[src/rtl/vga_capture.sv]
// vga_capture: passive VGA timing recovery and frame checker.
// Recovers pixel coordinates and display-enable from hsync/vsync. Measures
// line and frame periods, locks after consistent frames, and keeps a 16-bit
// additive checksum of the active pixels of each frame.
// Ports:
//   clk, rst_n         pixel clock, asynchronous active-low reset
//   hsync, vsync, rgb  VGA pins (syncs active low, rgb = {R,G,B} 2b each)
//   pix_x, pix_y, de   recovered coordinates (0 when de=0) and enable
//   h_total, v_total   last measured line period (clocks) / frame length (lines)
//   locked             timing locked
//   frame_sum          checksum of the last complete frame
//   frame_done         one-cycle pulse when frame_sum/v_total update
module vga_capture #(
  parameter int unsigned H_START     = 144,
  parameter int unsigned H_ACTIVE    = 640,
  parameter int unsigned V_START     = 35,
  parameter int unsigned V_ACTIVE    = 480,
  parameter int unsigned LOCK_FRAMES = 2
) (
  input  logic        clk,
  input  logic        rst_n,
  input  logic        hsync,
  input  logic        vsync,
  input  logic [5:0]  rgb,
  output logic [9:0]  pix_x,
  output logic [9:0]  pix_y,
  output logic        de,
  output logic [9:0]  h_total,
  output logic [9:0]  v_total,
  output logic        locked,
  output logic [15:0] frame_sum,
  output logic        frame_done
);

  localparam logic [9:0] HS = 10'(H_START);
  localparam logic [9:0] HE = 10'(H_START + H_ACTIVE);
  localparam logic [9:0] VS = 10'(V_START);
  localparam logic [9:0] VE = 10'(V_START + V_ACTIVE);
  localparam logic [7:0] LOCK_N = 8'(LOCK_FRAMES);

  typedef enum logic [1:0] {SEARCH, TRACK, LOCKED} state_t;

  state_t      state_q, state_d;
  logic        hs1_q, hs2_q, hs3_q, vs1_q, vs2_q, vs3_q;
  logic [5:0]  rgb1_q, rgb2_q;
  logic [9:0]  hcnt_q, hcnt_d, vcnt_q, vcnt_d;
  logic [9:0]  h_total_q, h_total_d, v_total_q, v_total_d, v_ref_q, v_ref_d;
  logic [9:0]  pix_x_q, pix_x_d, pix_y_q, pix_y_d;
  logic [7:0]  good_q, good_d;
  logic        line_bad_q, line_bad_d, have_prev_q, have_prev_d;
  logic [15:0] sum_q, sum_d, frame_sum_q, frame_sum_d;
  logic        de_q, de_d, frame_done_q, frame_done_d, locked_q, locked_d;
  logic        hfall, vfall, lost, frame_ok;
  logic [9:0]  h_period, vcnt_inc, v_meas;

  assign hfall = hs3_q & ~hs2_q;
  assign vfall = vs3_q & ~vs2_q;

  always_comb begin
    state_d      = state_q;
    hcnt_d       = (hcnt_q == '1) ? hcnt_q : hcnt_q + 10'd1;
    vcnt_d       = vcnt_q;
    h_total_d    = h_total_q;
    v_total_d    = v_total_q;
    v_ref_d      = v_ref_q;
    good_d       = good_q;
    line_bad_d   = line_bad_q;
    have_prev_d  = have_prev_q;
    sum_d        = sum_q;
    frame_sum_d  = frame_sum_q;
    frame_done_d = 1'b0;
    frame_ok     = 1'b0;
    h_period     = hcnt_q + 10'd1;
    vcnt_inc     = (vcnt_q == '1) ? vcnt_q : vcnt_q + 10'd1;
    // A vsync fall normally coincides with an hsync fall; the line ending
    // there is counted so the frame length comes out in whole lines.
    v_meas       = hfall ? vcnt_inc : vcnt_q;
    lost         = ((hcnt_q == '1) && !hfall) || ((vcnt_q == '1) && !vfall);

    if (hfall) begin
      hcnt_d      = '0;
      vcnt_d      = vcnt_inc;
      h_total_d   = h_period;
      // The first line of a frame has no in-frame predecessor to compare to.
      if (have_prev_q && (h_period != h_total_q)) line_bad_d = 1'b1;
      have_prev_d = 1'b1;
    end
    if (vfall) vcnt_d = '0;

    de_d    = (hcnt_q >= HS) && (hcnt_q < HE) && (vcnt_q >= VS) && (vcnt_q < VE) &&
              (state_q != SEARCH);
    pix_x_d = de_d ? hcnt_q - HS : '0;
    pix_y_d = de_d ? vcnt_q - VS : '0;
    if (de_d) sum_d = sum_q + {10'd0, rgb2_q};

    if (lost) begin
      state_d     = SEARCH;
      good_d      = '0;
      line_bad_d  = 1'b0;
      have_prev_d = 1'b0;
      sum_d       = '0;
    end else if (vfall) begin
      line_bad_d  = 1'b0;
      have_prev_d = 1'b0;
      sum_d       = '0;
      frame_ok    = !line_bad_q && ((good_q == '0) || (v_meas == v_ref_q));
      case (state_q)
        SEARCH: begin
          state_d = TRACK;
          good_d  = '0;
        end
        TRACK: begin
          v_ref_d = v_meas;
          if (frame_ok) good_d = good_q + 8'd1;
          else          good_d = line_bad_q ? 8'd0 : 8'd1;
          if (good_d >= LOCK_N) state_d = LOCKED;
        end
        LOCKED: begin
          v_ref_d = v_meas;
          if (!frame_ok) begin
            state_d = TRACK;
            good_d  = '0;
          end
        end
        default: state_d = SEARCH;
      endcase
      if (state_q != SEARCH) begin
        frame_sum_d  = sum_q;
        v_total_d    = v_meas;
        frame_done_d = 1'b1;
      end
    end

    locked_d = (state_d == LOCKED);
  end

  always_ff @(posedge clk or negedge rst_n) begin
    if (!rst_n) begin
      // Sync stages idle high so reset release never looks like a fall.
      {hs1_q, hs2_q, hs3_q, vs1_q, vs2_q, vs3_q} <= '1;
      rgb1_q       <= '0;
      rgb2_q       <= '0;
      state_q      <= SEARCH;
      hcnt_q       <= '0;
      vcnt_q       <= '0;
      h_total_q    <= '0;
      v_total_q    <= '0;
      v_ref_q      <= '0;
      good_q       <= '0;
      line_bad_q   <= 1'b0;
      have_prev_q  <= 1'b0;
      sum_q        <= '0;
      frame_sum_q  <= '0;
      frame_done_q <= 1'b0;
      de_q         <= 1'b0;
      pix_x_q      <= '0;
      pix_y_q      <= '0;
      locked_q     <= 1'b0;
    end else begin
      hs1_q        <= hsync;
      hs2_q        <= hs1_q;
      hs3_q        <= hs2_q;
      vs1_q        <= vsync;
      vs2_q        <= vs1_q;
      vs3_q        <= vs2_q;
      rgb1_q       <= rgb;
      rgb2_q       <= rgb1_q;
      state_q      <= state_d;
      hcnt_q       <= hcnt_d;
      vcnt_q       <= vcnt_d;
      h_total_q    <= h_total_d;
      v_total_q    <= v_total_d;
      v_ref_q      <= v_ref_d;
      good_q       <= good_d;
      line_bad_q   <= line_bad_d;
      have_prev_q  <= have_prev_d;
      sum_q        <= sum_d;
      frame_sum_q  <= frame_sum_d;
      frame_done_q <= frame_done_d;
      de_q         <= de_d;
      pix_x_q      <= pix_x_d;
      pix_y_q      <= pix_y_d;
      locked_q     <= locked_d;
    end
  end

  assign pix_x      = pix_x_q;
  assign pix_y      = pix_y_q;
  assign de         = de_q;
  assign h_total    = h_total_q;
  assign v_total    = v_total_q;
  assign locked     = locked_q;
  assign frame_sum  = frame_sum_q;
  assign frame_done = frame_done_q;

endmodule

[config.mk]
export PLATFORM = asap7
export DESIGN_NAME = vga_capture
export DESIGN_NICKNAME = d
export VERILOG_FILES = /design/src/rtl/vga_capture.sv
export SDC_FILE = /design/constraint.sdc
export NUM_CORES = 1
export LEC_CHECK = 0
export ABC_AREA = 1
export BUFFER_PORTS_ARGS = -buffer_cell BUFx2_ASAP7_75t_R
export CAP_MARGIN = 5
export CORE_ASPECT_RATIO = 1.4
export CORE_MARGIN = 1
export CORE_UTILIZATION = 35
export CORNER = BC
export CTS_CLUSTER_DIAMETER = 50
export DETAILED_ROUTE_END_ITERATION = 10
export GPL_TIMING_DRIVEN = 0
export PLACE_DENSITY = 0.52
export SKIP_CTS_REPAIR_TIMING = 1
export SLEW_MARGIN = 10
export SYNTH_ARGS = -nofsm -noshare
export SYNTH_HDL_FRONTEND = slang
export SYNTH_SLANG_ARGS = --single-unit
[constraint.sdc]
# times in ps, capacitances in fF
create_clock -name clk -period 340 [get_ports clk]
set_input_delay 34 -clock clk [delete_from_list [all_inputs] [get_ports clk]]
set_output_delay 34 -clock clk [all_outputs]
set_load 5 [all_outputs]
==> results summary <==
The run finished with clean final reports. The max-capacitance violation count is 0. In the routed design, unresolved DRC markers number 0. The buffering stage count on the worst path with inverters included came out at 2. The total number of clock tree sinks is ~130. The area added between synthesis and finish came out at 25.61%.

In this run the worst path has a maximum fanout of 3. The share of power burned in combinational logic came out at 29.4%. In this run the most used layer during global routing was M3. The stage delay of the slowest cell on the critical path came out at 42 ps. Sequential cells were found to cover 49.49% of the synthesized design area. The M2 capacity usage during global routing is between 10% and 20%. The number of top-level pins came out at 69. The post-synthesis share of cell area spent on xor and xnor gates is 5.313%.

The worst-case clock buffer depth is 2. Setup repair after global routing could not meet its margin everywhere. Dividing total power by cell area gives a power density of ~12,000 nW/µm². Setup slack on the critical path of the routed design comes to between 8 and 9 ps. The maximum clock rate is 3016 MHz.

After filler insertion, the fill cell instance count of the layout stands at roughly 1.6k. The maximum clock skew at final layout is around 6.7 ps. The count of final setup violators came out at 0. For the worst setup path, the data required time is just under 400 ps. The violation count after the first detailed-route iteration came out at 87. The total core area is 288.1 µm². After layout, the worst path uses a little over nine tenths of the clock period.

The total wire length after detailed routing came out at 1.896 mm. Net switching is 35.31% of the power. The sequential share of power came out at just under 30%. The via count of the first global-routing pass was roughly 5.9k. Entering global routing, the biggest net connects 44 pins. The synthesized netlist cell count is 721. The global-route congestion overflow total is 0. The later pin in the worst-skew pair is clocked with a latency of approximately 67 ps. The share of the synthesized area in the top cell type is 49.49%. The tree is rooted in a BUFx4_ASAP7_75t_R. The power share of the clock group is about two fifths. The worst setup path is captured at a flip-flop. Among cell families on the critical path, the largest total delay comes from simple AND/OR/NAND/NOR gates.

For the pin with the worst max-slew slack, the measured transition is approximately 75 ps. TritonCTS created 17 clock buffers. The max-slew violation count is 0. The kind of start point of the critical path is a flip-flop. The post-placement worst setup slack came out at -16.29 ps. Global routing consumed, on the M4 layer, under 10% of the routing resources. The worst vdd rail ir drop is around 3900 µV.

The via total after detailed routing is approximately 6.3k. The starting utilization of the core area came out at ~36%. The post-synthesis share of cell area spent on and, or, nand and nor gates came out at a little under a quarter. The share of final-layout standard cells stronger than drive strength 1 is 31.48%. The count of inserted antenna diode cells is 0. The synthesized netlist occupies a cell area of 102.6 µm². The wire-length estimate of the detail-placed layout is roughly 1.4 mm. Global routing used between 10% and 20% of the available M3 tracks. Buffers placed on the I/O ports in this run total 67. For flop-to-flop paths, the worst setup slack is 8 ps. The number of flip-flops and latches in the synthesized netlist is about 130. At the end of routability-driven placement, the weighted congestion stood at between 0.5 and 0.6.

DFFASRHQNx1_ASAP7_75t_R takes more of the synthesized area than any other cell. Measured against its own limit, the worst slew margin works out to ~77%. The critical path goes through INVx1 > NAND2x1 > FAx1 > FAx1 > INVx1 > OA21x2 > OA22x2 > FAx1 > NOR2x1 > AND3x4 > AND3x4 > AND3x4 > AND3x1 > AND2x2 > OA21x2 > OA21x2. The overall die height is 22.26 µm.

The final count of hold timing violations is 0. The antenna violation net count after detailed routing is 0. The critical path is of the reg2reg type. The number of nets at the end of the flow came out at between 1k and 1.5k. For this run, the total global-route usage over all layers was measured as 6.547%. The net switching power is roughly 560 µW.

The CTS H-tree depth is 4. TritonCTS built the clock tree. The routed length per instance came out at ~1.6 µm. The first detailed-routing pass took 3 iterations. The utilization after layout is 44.76%. The number of vias per cell is 5.478.

The cell row count came out at between 70 and 80. By area, the combinational part of the netlist is dominated by simple AND/OR/NAND/NOR gates. The worst hold path belongs to the class in2async. The average size of a mapped cell came out at 0.1424 µm².

The yosys synthesis warning count came out at 1. The synthesized-area fraction occupied by ao, oa, aoi and oai cells came out at around an eighth. The die span in x came out at 16.47 µm. STA puts the critical path data arrival time at 380 ps. The wire length of the first global-routing pass came out at roughly 3 mm. The slowest stage of the critical path belongs to the cell DFFASRHQNx1_ASAP7_75t_R. The leakage power of the design came out at about 0.067 µW. The clock-pin slew of the registers on the worst-case setup and hold paths is ~11 ps.

The number of distinct standard cells referenced by the synthesized netlist came out at 39. After Yosys synthesis, full adders, half adders and majority gates account for less than 1% of the synthesized area. After synthesis, the cell types taking the most area are DFFASRHQNx1_ASAP7_75t_R (49%), NOR2x1_ASAP7_75t_R (7.3%), INVx1_ASAP7_75t_R (6.3%), AO21x1_ASAP7_75t_R (5.7%), XOR2x2_ASAP7_75t_R (4.8%). The internal portion of the total power is between 1000 and 1500 µW.

The overall die area is 366.7 µm². The minimum clock period after layout came out at between 300 and 400 ps.
==> power by group through the flow <==
stage | registers [µW] | logic (µW) | clock network [µW]
detailed placement | 481 | 421 | 0
floorplan | 477 | 351 | 0
CTS | 473 | 422 | 666
global placement | 482 | 417 | 0
finish | 470 | 469 | 655
global route | 472 | 494 | 687
==> metal layers <==
metal,up-vias,wire [µm]
M1,2598,-
M5,0,51
M3,174,1008
M2,3506,720
M6,0,0
M7,-,0
M4,49,116
==> worst paths after layout <==
kind	to	depth (start not counted)	startpoint
setup / recovery	sum_q[15]$_DFFE_PN0P_	16	rgb2_q[0]$_DFF_PN0_
hold / removal	hcnt_q[3]$_DFFE_PN0P_	4	rst_n
setup reg to reg	sum_q[15]$_DFFE_PN0P_	16	rgb2_q[0]$_DFF_PN0_
hold reg to reg	rgb2_q[1]$_DFF_PN0_	1	rgb1_q[1]$_DFF_PN0_
max in group asynchronous	frame_sum[12]$_DFFE_PN0P_	5	rst_n
min in group clk	hs1_q$_DFF_PN1_	4	hsync
==> cell type report <==
class	count	area, µm²	area share, %
well taps	148	4.316	3.347
tie cells	135	5.905	4.580
clock inverters	10	1.166	0.9047
multi-input cells	409	43.26	33.55
repair buffers	121	9.973	7.735
plain buffers	20	1.925	1.493
clock buffers	22	4.476	3.472
flip-flops and latches	134	50.80	39.40
inverters	156	7.115	5.518
==> cell usage after synthesis <==
cell	instances
INVx1_ASAP7_75t_R	148
DFFASRHQNx1_ASAP7_75t_R	134
NOR2x1_ASAP7_75t_R	86
AO21x1_ASAP7_75t_R	67
AND2x2_ASAP7_75t_R	41
NAND2x1_ASAP7_75t_R	39
AND3x1_ASAP7_75t_R	34
XOR2x2_ASAP7_75t_R	31
OAI21x1_ASAP7_75t_R	17
AOI21x1_ASAP7_75t_R	16
BUFx2_ASAP7_75t_R	14
OA21x2_ASAP7_75t_R	14
NOR2x2_ASAP7_75t_R	13
AO21x2_ASAP7_75t_R	7
NAND2x2_ASAP7_75t_R	7
BUFx6f_ASAP7_75t_R	6
NAND3x1_ASAP7_75t_R	5
OA211x2_ASAP7_75t_R	5
FAx1_ASAP7_75t_R	4
INVx3_ASAP7_75t_R	4
AOI211x1_ASAP7_75t_R	3
NOR3x1_ASAP7_75t_R	3
OR2x2_ASAP7_75t_R	3
XNOR2x2_ASAP7_75t_R	3
INVx2_ASAP7_75t_R	2
OR4x1_ASAP7_75t_R	2
AND2x4_ASAP7_75t_R	1
AND3x4_ASAP7_75t_R	1
AND4x1_ASAP7_75t_R	1
AND5x1_ASAP7_75t_R	1
AO221x1_ASAP7_75t_R	1
AO22x1_ASAP7_75t_R	1
INVx4_ASAP7_75t_R	1
INVx5_ASAP7_75t_R	1
NOR3x2_ASAP7_75t_R	1
OA22x2_ASAP7_75t_R	1
OR5x1_ASAP7_75t_R	1
TIEHIx1_ASAP7_75t_R	1
TIELOx1_ASAP7_75t_R	1
==> stage by stage <==
step                      hold WS, ps  cells  area [µm²]  TNS (ps)  power, µW
final                           4.936   1155       128.9         0       1593
after global routing          -0.1741   1155       128.9    -2.938       1653
after CTS                      -34.86   1104       124.3    -304.2       1561
after detailed placement        31.29   1072       118.6    -206.0      901.8
after global placement          31.20   1069       117.7    -200.2      898.6
after floorplan                 8.208    854       108.5         0      827.4
==> sequential cells by signal, indices dropped and copies added (netlist names), 2 cells and up <==
name       cells
good_q         8
vcnt_q        10
sum_q         16
v_total       10
rgb2_q         6
pix_y          9
frame_sum     16
v_ref_q       10
h_total       10
pix_x         10
hcnt_q        10
state_q        2
rgb1_q         6
==> placed cells by master, fill, tap and decap left out, drive strengths merged, types with 5 or more instances in the layout <==
cell type	instances
AND2	42
AND3	35
AO21	74
AOI21	16
BUF	163
DFFASRHQN	134
INV	165
NAND2	46
NAND3	5
NOR2	99
OA21	14
OA211	5
OAI21	17
TIEHI	134
XOR2	31
==> cells by family after synthesis <==
logic type | count (synthesis)
AND/OR/NAND/NOR | 239
XOR/XNOR | 34
other | 2
buffers and inverters | 176
adder cells (fa/ha/maj) | 4
AO/OA/AOI/OAI | 132
flip-flops | 134
==> worst register-to-register path, delay by kind of cell (launching register included) <==
kind	cells	stage delay, ps
buffers and inverters	2	25
and+or+nand+nor	7	125
adders and majority gates	3	60
AOI/OAI and AO/OA	4	66
DFF	1	42
Note: power is estimated with default switching activity, not from simulation.
